### src/rtl/fifo_drain_ctrl_pkg.sv
// Shared definitions for the FIFO drain controller: FSM state encoding,
// output buffer depth and default data width.
package fifo_drain_ctrl_pkg;

    localparam int unsigned BUF_DEPTH            = 3;
    localparam int unsigned TAMANO_DATOS_DEFAULT = 10;

    typedef enum logic [1:0] {
        IDLE   = 2'd0,
        ACTIVE = 2'd1,
        PAUSED = 2'd2,
        ERROR  = 2'd3
    } drain_state_t;

endpackage

### src/rtl/drain_out_buffer.sv
// Circular output buffer for fifo_drain_ctrl: push at tail, pop at head,
// occupancy count; pointers wrap at the last entry.
module drain_out_buffer
    import fifo_drain_ctrl_pkg::*;
#(
    parameter int unsigned WIDTH = TAMANO_DATOS_DEFAULT
) (
    input  logic             clk,
    input  logic             reset,
    input  logic             push,
    input  logic [WIDTH-1:0] push_data,
    input  logic             pop,
    output logic [WIDTH-1:0] head_data,
    output logic [1:0]       count
);

    localparam logic [1:0] LAST = 2'(BUF_DEPTH - 1);

    logic [WIDTH-1:0] mem [BUF_DEPTH];
    logic [1:0]       head;
    logic [1:0]       tail;

    always_ff @(posedge clk or posedge reset) begin
        if (reset) begin
            head  <= '0;
            tail  <= '0;
            count <= '0;
            for (int unsigned i = 0; i < BUF_DEPTH; i++) begin
                mem[i] <= '0;
            end
        end else begin
            if (push) begin
                mem[tail] <= push_data;
                tail      <= (tail == LAST) ? 2'd0 : tail + 2'd1;
            end
            if (pop) begin
                head <= (head == LAST) ? 2'd0 : head + 2'd1;
            end
            case ({push, pop})
                2'b10:   count <= count + 2'd1;
                2'b01:   count <= count - 2'd1;
                default: count <= count;
            endcase
        end
    end

    assign head_data = mem[head];

endmodule

### src/rtl/fifo_drain_ctrl.sv
// Read-side controller for the data FIFO: issues read_enable, captures read
// data into a 3-entry buffer, and presents it on valid/ready.
// Optional delivered-word counter enabled by `FIFO_DRAIN_COUNT_EN.
module fifo_drain_ctrl
    import fifo_drain_ctrl_pkg::*;
#(
    parameter int unsigned TAMANO_DATOS = TAMANO_DATOS_DEFAULT
) (
    input  logic                    clk,
    input  logic                    reset,
    input  logic                    enable,
    input  logic                    pause,
    input  logic                    fifo_empty,
    input  logic                    fifo_error,
    input  logic [TAMANO_DATOS-1:0] fifo_data_out,
    output logic                    read_enable,
    output logic                    out_valid,
    output logic [TAMANO_DATOS-1:0] out_data,
    input  logic                    out_ready,
    output logic                    idle,
`ifdef FIFO_DRAIN_COUNT_EN
    output logic [15:0]             word_count,
`endif
    output logic                    error_out
);

    localparam logic [1:0] RES_MAX = 2'(BUF_DEPTH);

    drain_state_t state;
    drain_state_t state_nxt;
    logic [1:0]   reserved;
    logic         inflight;
    logic [1:0]   buf_count;
    logic         buf_live;
    logic         push;
    logic         pop;

    // ERROR freezes the buffer: nothing is captured or presented.
    assign buf_live    = (state != ERROR);
    assign read_enable = (state == ACTIVE) && !fifo_empty && (reserved < RES_MAX);
    assign out_valid   = buf_live && (buf_count != 2'd0);
    assign pop         = out_valid && out_ready;
    assign push        = inflight && buf_live;
    assign idle        = (state == IDLE) && (reserved == 2'd0) && !inflight;
    assign error_out   = (state == ERROR);

    always_ff @(posedge clk or posedge reset) begin
        if (reset) begin
            state    <= IDLE;
            reserved <= '0;
            inflight <= 1'b0;
        end else begin
            state    <= state_nxt;
            reserved <= reserved + {1'b0, read_enable} - {1'b0, pop};
            inflight <= read_enable;
        end
    end

    always_comb begin
        state_nxt = state;
        if (fifo_error) begin
            state_nxt = ERROR;
        end else begin
            case (state)
                IDLE: begin
                    if (enable && !pause && !fifo_empty) state_nxt = ACTIVE;
                end
                ACTIVE: begin
                    if (pause || !enable)                     state_nxt = PAUSED;
                    else if (fifo_empty && reserved == 2'd0)  state_nxt = IDLE;
                end
                PAUSED: begin
                    if (enable && !pause)
                        state_nxt = (fifo_empty && reserved == 2'd0) ? IDLE : ACTIVE;
                end
                default: state_nxt = ERROR;
            endcase
        end
    end

    drain_out_buffer #(
        .WIDTH (TAMANO_DATOS)
    ) u_buf (
        .clk       (clk),
        .reset     (reset),
        .push      (push),
        .push_data (fifo_data_out),
        .pop       (pop),
        .head_data (out_data),
        .count     (buf_count)
    );

`ifdef FIFO_DRAIN_COUNT_EN
    always_ff @(posedge clk or posedge reset) begin
        if (reset) begin
            word_count <= '0;
        end else if (pop) begin
            word_count <= word_count + 16'd1;
        end
    end
`endif

endmodule

### config.mk
export PLATFORM = asap7
export DESIGN_NAME = fifo_drain_ctrl
export DESIGN_NICKNAME = d
export VERILOG_FILES = /design/src/rtl/fifo_drain_ctrl_pkg.sv /design/src/rtl/drain_out_buffer.sv /design/src/rtl/fifo_drain_ctrl.sv
export SDC_FILE = /design/constraint.sdc
export NUM_CORES = 1
export LEC_CHECK = 0
export BUFFER_PORTS_ARGS = -buffer_cell BUFx2_ASAP7_75t_R
export CAP_MARGIN = 25
export CORE_MARGIN = 1.2
export CORE_UTILIZATION = 33
export CORNER = BC
export DETAILED_ROUTE_END_ITERATION = 7
export PLACE_DENSITY = 0.63
export SYNTH_ARGS = -nofsm -noshare
export SYNTH_HDL_FRONTEND = slang
export SYNTH_SLANG_ARGS = --single-unit
export TNS_END_PERCENT = 30
### constraint.sdc
# times in ps, capacitances in fF
create_clock -name clk -period 210 [get_ports clk]
set_input_delay 0 -clock clk [delete_from_list [all_inputs] [get_ports clk]]
set_output_delay 0 -clock clk [all_outputs]
set_load 1 [all_outputs]
==> results.ini, run 1 <==
[sta]
fin_crit_ps=193.4
slew_violations=0
worstMarginPinSlew_ps=121.1
fmax_mhz=5171
final_hold_viol_count=0
rsz0062_at_grt=false
slew_headroom_pct=62.15
fin_crit_sh_pct=92.09
setup_tns_ps=0
setup_viol=0
clock_skew_ps=2.944

[clock_network]
cts-root-buf=BUFx2
htreeDepth=2
cts_buffers=5
path_clk_slew_ps=26
cts.sinks=41
cts_tree=built
insertion_delay_ps=38
cts_setup_buffers=0
cts_resized=0
clockBufferDepth=2

[cells_and_area]
areaGrowthSynthToFinish_pct=31.35
nets=356
drive_gt1_share_pct=43.07
final_cell_area_sq_um=41.54
final_cells=409
nFillCells=481
fin_util_pct=45.22
antenna_cells=0

[die]
ioPinCount=31
fp-row-count=35
die_w_um=12.19
core_sq_um=91.85
die_h_um=12.19
floorplan.initialDensity_pct=34.43
dieArea_sq_um=148.6

[detailed_routing]
totalWireLength_um=562
drtAntennaViolNets=0
post-route-drc-count=0
dr.pass1.iters=2
m3_length_um=282
vias=2291
drtIter0Drc=30
wl_m2_um=213
post_drt_via_cell_ratio=5.601
drt-wirelength-per-cell_um=1.374
wl_m4_um=36

[place]
placed_cells=353
dp_hpwl_um=379.8
port_buffers=30
gp_congestion=0.5260
placed_cell_area_sq_um=37.30

[synth]
netlist-cell-type-count=25
yosysWarnings=1
synthArstFlopShare_pct=100.0
ys_ff_latch=41
syn-cell-area_sq_um=31.62
synth.avg_cell_area_sq_um=0.1457
synth-main-ff-cell=DFFASRHQNx1
yosysSeqAreaShare_pct=49.15
synth_cells=217

[worst_setup_path]
crit_start=u_buf.head[0]$_DFFE_PP0P_
r2r_start=state[0]$_DFFE_PP0P_
cp_slowest_stage_delay_ps=66
crit_slowest_cell=DFFASRHQNx1
criticalPathCategory=flip-flop to output port
end_kind=output port
crit_required_ps=210
cp_cell_sequence=BUFx6f > OA211x2 > AO21x1 > BUFx2
worst_setup_path_start_kind=flip-flop
crit_fanout=14
arrival_ps=193

[power]
p_sw_share_pct=33.78
ir_worst_vdd_mv=3.780
p_seq_share_pct=44.0
p_switching_uw=178.3
internal_power_uw=349.5
combPwrFrac_pct=25.3
pwr-share-clk_pct=30.6
power_density_mw_per_mm2=12710
leakagePower_uw=0.02084

[job]
cap_violations=0

[min_path]
worstHoldStart=out_ready
hold_class=input port to flip-flop

[grt]
grt_pass1_wl_um=991
globalRouteTotalUtil_pct=4.974
grt_pass1_vias=2264
grt_max_degree=24
gr-total-overflow=0

[status]
outcome=completed

## Yosys cell counts (all sizes together), types with 3 or more instances
| cell type | n | area (sq um) |
|---|---|---|
| OAI21 | 3 | 0.3499 |
| INV | 22 | 0.9623 |
| NAND2 | 42 | 3.674 |
| OA21 | 31 | 3.164 |
| AO21 | 14 | 1.225 |
| OR4 | 7 | 0.7144 |
| DFFASRHQN | 41 | 15.54 |
| XNOR2 | 3 | 0.4811 |
| OA211 | 11 | 1.283 |
| NOR2 | 14 | 1.283 |
| BUF | 14 | 1.298 |
## metal layers
| metal | up-vias | share of wire (%) | GRT usage (%) |
|---|---|---|---|
| M7 | - | 0 | 0 |
| M3 | 97 | 50 | 10.56 |
| M2 | 1250 | 38 | 10.36 |
| M1 | 919 | - | - |
| M5 | 0 | 5.2 | 2.002 |
| M4 | 25 | 6.4 | 1.251 |
| M6 | 0 | 0 | 0 |
## power by group through the flow
stage / Sequential (uW) / Clock (uW) / Combinational, uW
2_1_floorplan: 235 / 0 / 91.3
3_3_place_gp: 239 / 0 / 117
3_5_place_dp: 239 / 0 / 118
4_1_cts: 233 / 165 / 135
5_1_grt: 234 / 173 / 142
6_report: 232 / 162 / 134
## critical path: cells and delay by family (launching register included)
| family | cells | cell delay [ps] |
|---|---|---|
| DFF | 1 | 66 |
| AOI/OAI and AO/OA | 2 | 45 |
| buffers and inverters | 2 | 41 |
## kinds of logic (layout without fill, tap and decap cells)
group,count (synthesis),count (layout),synth area share [%]
AOI/OAI and AO/OA,63,63,20.89
adders and majority gates,1,1,0.4149
other,1,41,0.1383
and+or+nand+nor,72,72,20.75
xor gates and xnor gates,3,3,1.521
buffers and inverters,36,118,7.146
DFF,41,41,49.15
## layout make-up
type	count	area, sq um	area share, %
Timing Repair Buffer	89	6.751	16.25
Multi-Input combinational cell	139	13.78	33.17
Clock buffer	6	0.5978	1.439
Clock inverter	1	0.07290	0.1755
Tie cell	41	1.793	4.317
Tap cell	70	2.041	4.914
Sequential cell	41	15.54	37.42
Inverter	22	0.9623	2.317
## layout by cell type (no fill, tap or decap), types with 2 or more instances in the layout
| cell type | count |
|---|---|
| AO21x1 | 14 |
| NAND2x1 | 42 |
| AOI21x1 | 2 |
| BUFx3 | 8 |
| OR4x1 | 7 |
| AOI211x1 | 2 |
| AND5x1 | 2 |
| NOR2x1 | 13 |
| OAI21x1 | 3 |
| TIEHIx1 | 41 |
| OA21x2 | 31 |
| BUFx6f | 2 |
| OA211x2 | 11 |
| XNOR2x2 | 3 |
| AND2x2 | 2 |
| INVx1 | 22 |
| DFFASRHQNx1 | 41 |
| BUFx2 | 84 |
## path summary, 6_finish.rpt
path | endpoint | depth (start not counted) | slack (ps)
max | out_data[1] | 4 | 17
min | u_buf.count[1]$_DFFE_PP0P_ | 5 | 2
max reg2reg | u_buf.mem[14]$_DFFE_PP0P_ | 6 | 21
min reg2reg | u_buf.tail[0]$_DFFE_PP0P_ | 1 | 41
max in group asynchronous | u_buf.mem[28]$_DFFE_PP0P_ | 5 | 140
min in group asynchronous | reserved[1]$_DFF_PP0_ | 4 | 8
## state kept, by name (all words and copies together) (netlist names)
register	cells
u_buf.count	2
u_buf.mem	30
reserved	2
u_buf.head	2
inflight	1
u_buf.tail	2
state	2
## stage by stage
stage | hold slack, ps | power (uW) | setup slack (ps)
finish | 1.857 | 527.8 | 16.60
global route | 0.8908 | 549.2 | 8.645
CTS | 1.116 | 532.6 | 14.34
detailed placement | 17.59 | 357.3 | 38.14
global placement | 17.46 | 356.1 | 38.26
floorplan | 4.582 | 326.6 | 36.23
## timing repair
action	in CTS	in global routing
hold buffers	49	0
endpoints found under the hold margin	52	0
endpoints found under the setup margin	0	0
Note: power is estimated with default switching activity, not from simulation.
==> run 2: changes to the inputs <==
- ABC_AREA: not set -> 1
==> results.ini, run 2 <==
[synth]
netlist-cell-type-count=27  ; +8.0%
yosysWarnings=1  ; unchanged
synth_top_area_share_pct=49.01  ; -0.14 points
synth_cells=224  ; +3.2%
synth-main-ff-cell=DFFASRHQNx1
ys_ff_latch=41  ; unchanged
synth_top_cell_by_area=DFFASRHQNx1
synth.avg_cell_area_sq_um=0.1416  ; -2.9%
synth_area_leaders=DFFASRHQNx1 (49%), NOR2x1 (10%), AO21x1 (7.7%)
synth.top_cells.by_count=INVx1 (42), DFFASRHQNx1 (41), NOR2x1 (38), AO21x1 (28), AND3x1 (14)
synth.most_common_cell=INVx1
yosysSeqAreaShare_pct=49.01  ; -0.14 points
syn-cell-area_sq_um=31.71  ; +0.28%
synthArstFlopShare_pct=100.0  ; unchanged

[cells_and_area]
drive_gt1_share_pct=33.90  ; -9.2 points
final_cell_mix=BUFx2 (89), INVx1 (42), DFFASRHQNx1 (41), TIEHIx1 (41), NOR2x1 (38)
nets=367  ; +3.1%
fin_util_pct=45.57  ; +0.35 points
areaGrowthSynthToFinish_pct=32.00
antenna_cells=0  ; unchanged
regMostFlops=u_buf.mem
largest_reg_flops=30  ; unchanged
mostFrequentLayoutCell=BUFx2

[sta]
fin_crit_ps=190.2  ; -3.190 ps
slew_violations=0  ; unchanged
final_hold_viol_count=0  ; unchanged
setup_viol=0  ; unchanged
timing.final.ws_setup_ps=19.79  ; +3.190 ps
fin_crit_sh_pct=90.58  ; -1.5 points
setup_tns_ps=0  ; unchanged
fmax_mhz=5257  ; +1.7%
clock_skew_ps=4.563  ; +1.619 ps
worstMarginPinSlew_ps=111.4  ; -9.725 ps
slew_headroom_pct=65.19  ; +3.0 points
rsz0062_at_grt=false

[worst_setup_path]
crit_slowest_cell=DFFASRHQNx1
path_common_cell=NOR2x2
crit_fanout=21  ; +7
crit_required_ps=238  ; +28 ps
end_kind=flip-flop
crit_buf_inv=1  ; -1
criticalPathCategory=flip-flop to flip-flop
cp_slowest_stage_delay_ps=61  ; -5 ps
worst_setup_path_start_kind=flip-flop
path_delay_family=simple AND/OR/NAND/NOR gates
arrival_ps=218  ; +25 ps
cp_cell_sequence=NOR2x2 > NOR2x2 > AND3x4 > NOR2x1 > AO21x1 > BUFx2

[grt]
gr-total-overflow=0  ; unchanged
grt_pass1_vias=2215  ; -2.2%
m2_usage_pct=11.17  ; +0.80 points
grt-busiest-layer=M2
grtUsagem3_pct=10.21  ; -0.35 points
globalRouteTotalUtil_pct=5.044  ; +0.070 points
grt_pass1_wl_um=992  ; +0.10%
grt_max_degree=26  ; +8.3%
grt.m4_usage_pct=1.357  ; +0.11 points

[power]
pwr-share-clk_pct=29.0  ; -1.6 points
p_seq_share_pct=43.1  ; -0.9 points
internal_power_uw=315.3  ; -9.8%
leakagePower_uw=0.02061  ; -1.1%
p_switching_uw=203.8  ; +14%
p_sw_share_pct=39.26  ; +5.5 points
ir_worst_vdd_mv=3.446  ; -8.8%
combPwrFrac_pct=27.9  ; +2.6 points
power_density_mw_per_mm2=12400  ; -2.4%

[die]
dieArea_sq_um=148.9  ; +0.21%
ioPinCount=31  ; unchanged
core_sq_um=91.85  ; unchanged
die_w_um=12.20  ; +0.11%
die_h_um=12.20  ; +0.11%
fp-row-count=35  ; unchanged
floorplan.initialDensity_pct=34.52  ; +0.096 points

[detailed_routing]
vias=2315  ; +1.0%
drtIter0Drc=49  ; +63%
dr.pass1.iters=3  ; +1
drtAntennaViolNets=0  ; unchanged
post-route-drc-count=0  ; unchanged
drt-wirelength-per-cell_um=1.392  ; +1.3%
totalWireLength_um=586  ; +4.3%
post_drt_via_cell_ratio=5.499  ; -1.8%

[job]
cap_violations=0  ; unchanged

[clock_network]
cts_buffers=5  ; unchanged
cts.sinks=41  ; unchanged
hold_buffers=54  ; +10%
cts_tree=built
insertion_delay_ps=42  ; +4 ps
clockBufferDepth=2  ; unchanged
cts_setup_buffers=0  ; unchanged
cts_resized=0  ; unchanged
path_clk_slew_ps=28  ; +2 ps
cts-root-buf=BUFx2
htreeDepth=2  ; unchanged

[place]
dp_hpwl_um=387.3  ; +2.0%
dp_worst_setup_slack_ps=31.56  ; -6.586 ps
gp_congestion=0.5312  ; +0.99%
port_buffers=30  ; unchanged

[status]
outcome=completed

[min_path]
hold_class=input port to flip-flop

## run 2: cell types whose count changed in the layout (fill, tap and decap cells not counted), sizes merged, moves of 2 or more
cell	delta
NAND2	-36
AOI21	-2
NAND3	+2
INV	+23
OR4	-6
AND3	+15
NOR2	+26
OA211	-11
AO21	+24
XOR2	+3
AO221	+10
OA21	-29
## run 2: power groups by stage
stage / clock network [uW] / registers, uW / logic (uW)
global placement: 0 / 230 / 128
finish: 151 / 224 / 145
detailed placement: 0 / 230 / 127
global route: 163 / 226 / 153
floorplan: 0 / 232 / 94.9
CTS: 153 / 224 / 146
## run 2: logic make-up (layout without fill, tap and decap cells)
group	count (synthesis)	count (layout)	share of synthesized area (%)
other cells	1	41	0.1379
xor+xnor	5	5	2.621
compound gates	55	55	18.30
simple gates	69	69	20.97
flops	41	41	49.01
buf+inv	53	140	8.966
## run 2: final timing paths
kind	end	from	slack [ps]	cells after the start
worst max-delay path	u_buf.mem[14]$_DFFE_PP0P_	state[1]$_DFFE_PP0P_	20	6
worst min-delay path	reserved[0]$_DFF_PP0_	fifo_empty	2	5
min in group asynchronous	u_buf.count[0]$_DFFE_PP0P_	reset	4	4
max in group asynchronous	u_buf.mem[8]$_DFFE_PP0P_	reset	140	5
worst min register to register	u_buf.count[1]$_DFFE_PP0P_	u_buf.count[1]$_DFFE_PP0P_	49	1
worst max register to register	u_buf.mem[14]$_DFFE_PP0P_	state[1]$_DFFE_PP0P_	20	6
## run 2: layer usage
metal  wire (um)  vias to the layer above  part of all wire [%]
M2           230                     1270                    39
M5            25                        0                   4.3
M4            43                       22                   7.3
M1             -                      925                     -
M6             0                        0                     0
M3           288                       98                    49
M7             0                        -                     0
## run 2: area by class of cell
| class | count | area [sq um] |
|---|---|---|
| Tap cell | 70 | 2.041 |
| Inverter | 43 | 1.895 |
| Fill cell | 474 | 49.99 |
| Timing Repair Buffer | 89 | 6.678 |
| Clock inverter | 3 | 0.2624 |
| Multi-Input combinational cell | 129 | 13.28 |
| Clock buffer | 5 | 0.3645 |
| Tie cell | 41 | 1.793 |
| Sequential cell | 41 | 15.54 |
## run 2: worst register-to-register path, stage delays in order (launching register included)
cell,delay [ps]
DFFASRHQNx1,61
NOR2x2,23
NOR2x2,18
AND3x4,35
NOR2x1,15
AO21x1,13
BUFx2,13
## run 2: per-stage QoR
step / instance area (sq um) / hold slack (ps) / instances / total power, uW
after floorplan: 33.46 / 2.917 / 264 / 327.1
after global placement: 37.30 / 17.61 / 359 / 357.7
after detailed placement: 37.30 / 17.78 / 359 / 357.8
after CTS: 41.86 / 0.5219 / 421 / 522.8
after global routing: 41.86 / 1.063 / 421 / 541.6
final: 41.86 / 1.969 / 421 / 519.2
==> run 3: changes to the inputs <==
- PLACE_DENSITY: 0.63 -> 0.65
- clock period: 210 -> 150 ps (I/O delays scaled with it)
==> results.ini, run 3 (same netlist as run 2, synthesis figures left out) <==
[status]
outcome=finished with violations
violations=negative setup slack

[cells_and_area]
drive_gt1_share_pct=38.86  ; +5.0 points
register_area_sq_um=15.54  ; unchanged
multi_input_area_sq_um=14.58  ; +9.8%
nFillCells=481  ; +1.5%
final_cells=438  ; +4.0%
nets=385  ; +4.9%
regMostFlops=u_buf.mem
mostFrequentLayoutCell=BUFx2
antenna_cells=0  ; unchanged
final_cell_mix=BUFx2 (71), DFFASRHQNx1 (41), TIEHIx1 (41)
largest_reg_flops=30  ; unchanged
areaGrowthSynthToFinish_pct=40.83

[worst_setup_path]
arrival_ps=172  ; -46 ps
end_kind=output port
crit_fanout=11  ; -48%
worst_setup_path_start_kind=flip-flop
criticalPathCategory=flip-flop to output port
crit_required_ps=150  ; -88 ps

[die]
die_w_um=12.20  ; unchanged
dieArea_sq_um=148.9  ; unchanged
die_h_um=12.20  ; unchanged
ioPinCount=31  ; unchanged
floorplan.initialDensity_pct=34.52  ; unchanged
core_sq_um=91.85  ; unchanged
fp-row-count=35  ; unchanged

[sta]
slew_headroom_pct=67.87  ; +2.7 points
clock_skew_ps=3.727  ; -0.8356 ps
timing.hold.ws_ps=1.030  ; -0.9397 ps
setup_tns_ps=-865.5  ; -865.5 ps
rsz0062_at_grt=true
final_hold_viol_count=0  ; unchanged
fmax_mhz=5813
timing.final.ws_setup_ps=-22.03  ; -41.82 ps
slew_violations=0  ; unchanged
worstMarginPinSlew_ps=102.8  ; -8.562 ps
fin_crit_sh_pct=114.7
setup_viol=52  ; +52
fin_crit_ps=172.0

[job]
cap_violations=0  ; unchanged

[place]
dp_hpwl_um=428.7  ; +11%
placed_cells=377  ; +5.0%
gp_congestion=0.5278  ; -0.64%
port_buffers=30  ; unchanged

[detailed_routing]
wl_m4_um=68  ; +58%
totalWireLength_um=709  ; +21%
drtAntennaViolNets=0  ; unchanged
drt-wirelength-per-cell_um=1.619  ; +16%
post-route-drc-count=0  ; unchanged
vias=2516  ; +8.7%
wl_m2_um=277  ; +20%
dr.pass1.iters=2  ; -1
m3_length_um=347  ; +20%
post_drt_via_cell_ratio=5.744  ; +4.5%
drtIter0Drc=71  ; +45%

[clock_network]
path_clk_slew_ps=26  ; -2 ps
clockBufferDepth=2  ; unchanged
cts.sinks=41  ; unchanged
insertion_delay_ps=39  ; -3 ps
htreeDepth=2  ; unchanged
cts_tree=built
cts_buffers=5  ; unchanged
cts-root-buf=BUFx2

[power]
power_density_mw_per_mm2=17160  ; +38%
ir_worst_vdd_mv=4.708  ; +37%
leakagePower_uw=0.02386  ; +16%

[grt]
grtUsagem3_pct=11.19  ; +0.98 points
grt.m4_usage_pct=1.730  ; +0.37 points
grt_pass1_vias=2331  ; +5.2%
gr-total-overflow=0  ; unchanged
grt_pass1_wl_mm=1.088  ; +9.7%
grt_max_degree=42  ; +62%
m2_usage_pct=13.13  ; +2.0 points
grt-busiest-layer=M2
globalRouteTotalUtil_pct=5.598  ; +0.55 points

[min_path]
hold_class=input port to flip-flop

-- run 3: final timing paths --
kind                            cells past startpoint                      start                   endpoint  slack [ps]
worst max-delay path                                3  u_buf.head[0]$_DFFE_PP0P_                out_data[8]         -22
min in group asynchronous                           5                      reset  u_buf.mem[13]$_DFFE_PP0P_           8
worst min register to register                      2  u_buf.mem[11]$_DFFE_PP0P_  u_buf.mem[11]$_DFFE_PP0P_          50
max in group asynchronous                           5                      reset   u_buf.mem[3]$_DFFE_PP0P_         114
worst max register to register                      7       state[0]$_DFFE_PP0P_   u_buf.mem[7]$_DFFE_PP0P_         -22
worst min-delay path                                5                 fifo_empty      reserved[0]$_DFF_PP0_           1
-- run 3: metrics by stage --
step                utilization [%]  area [sq um]  setup slack (ps)  power (uW)
floorplan                         -         33.65            -18.02       459.5
global placement              42.48         39.02            -7.998       526.3
detailed placement            42.48         39.02            -10.17       527.6
CTS                           47.78         43.89            -23.16       767.6
global route                  48.62         44.66            -29.05       795.2
finish                        48.62         44.66            -22.03       766.5
-- run 3: where the power goes --
part | internal (uW) | total [uW] | switching (uW)
Combinational | 116 | 244 | 128
Sequential | 288 | 309 | 21.0
Clock | 83.6 | 213 | 130
Total | 488 | 766 | 279
-- run 3: critical path, stage by stage, from the launching register on --
cell and delay (ps):
DFFASRHQNx1 58, AND2x2 34, AO221x1 25, BUFx2 15
-- run 3: layout make-up --
type	count	share of cell area (%)
Clock buffer	7	1.371
Multi-Input combinational cell	135	32.65
Timing Repair Buffer	101	18.25
Inverter	43	4.342
Sequential cell	41	34.80
Tap cell	70	4.571
Tie cell	41	4.016
-- run 3: what timing repair did --
action / CTS / global route
setup buffers: 5 / 2
endpoints found under the hold margin: 77 / 0
endpoints found under the setup margin: 52 / 53
cloned: 2 / 4
pin swaps: 13 / 22
hold buffers: 41 / 0
resized for setup: 16 / 2
-- run 3: routing by layer --
layer | vias to the layer above | part of all wire [%]
M4 | 18 | 9.6
M1 | 971 | -
M7 | - | 0
M3 | 157 | 49
M2 | 1370 | 39
M6 | 0 | 0
M5 | 0 | 2.1
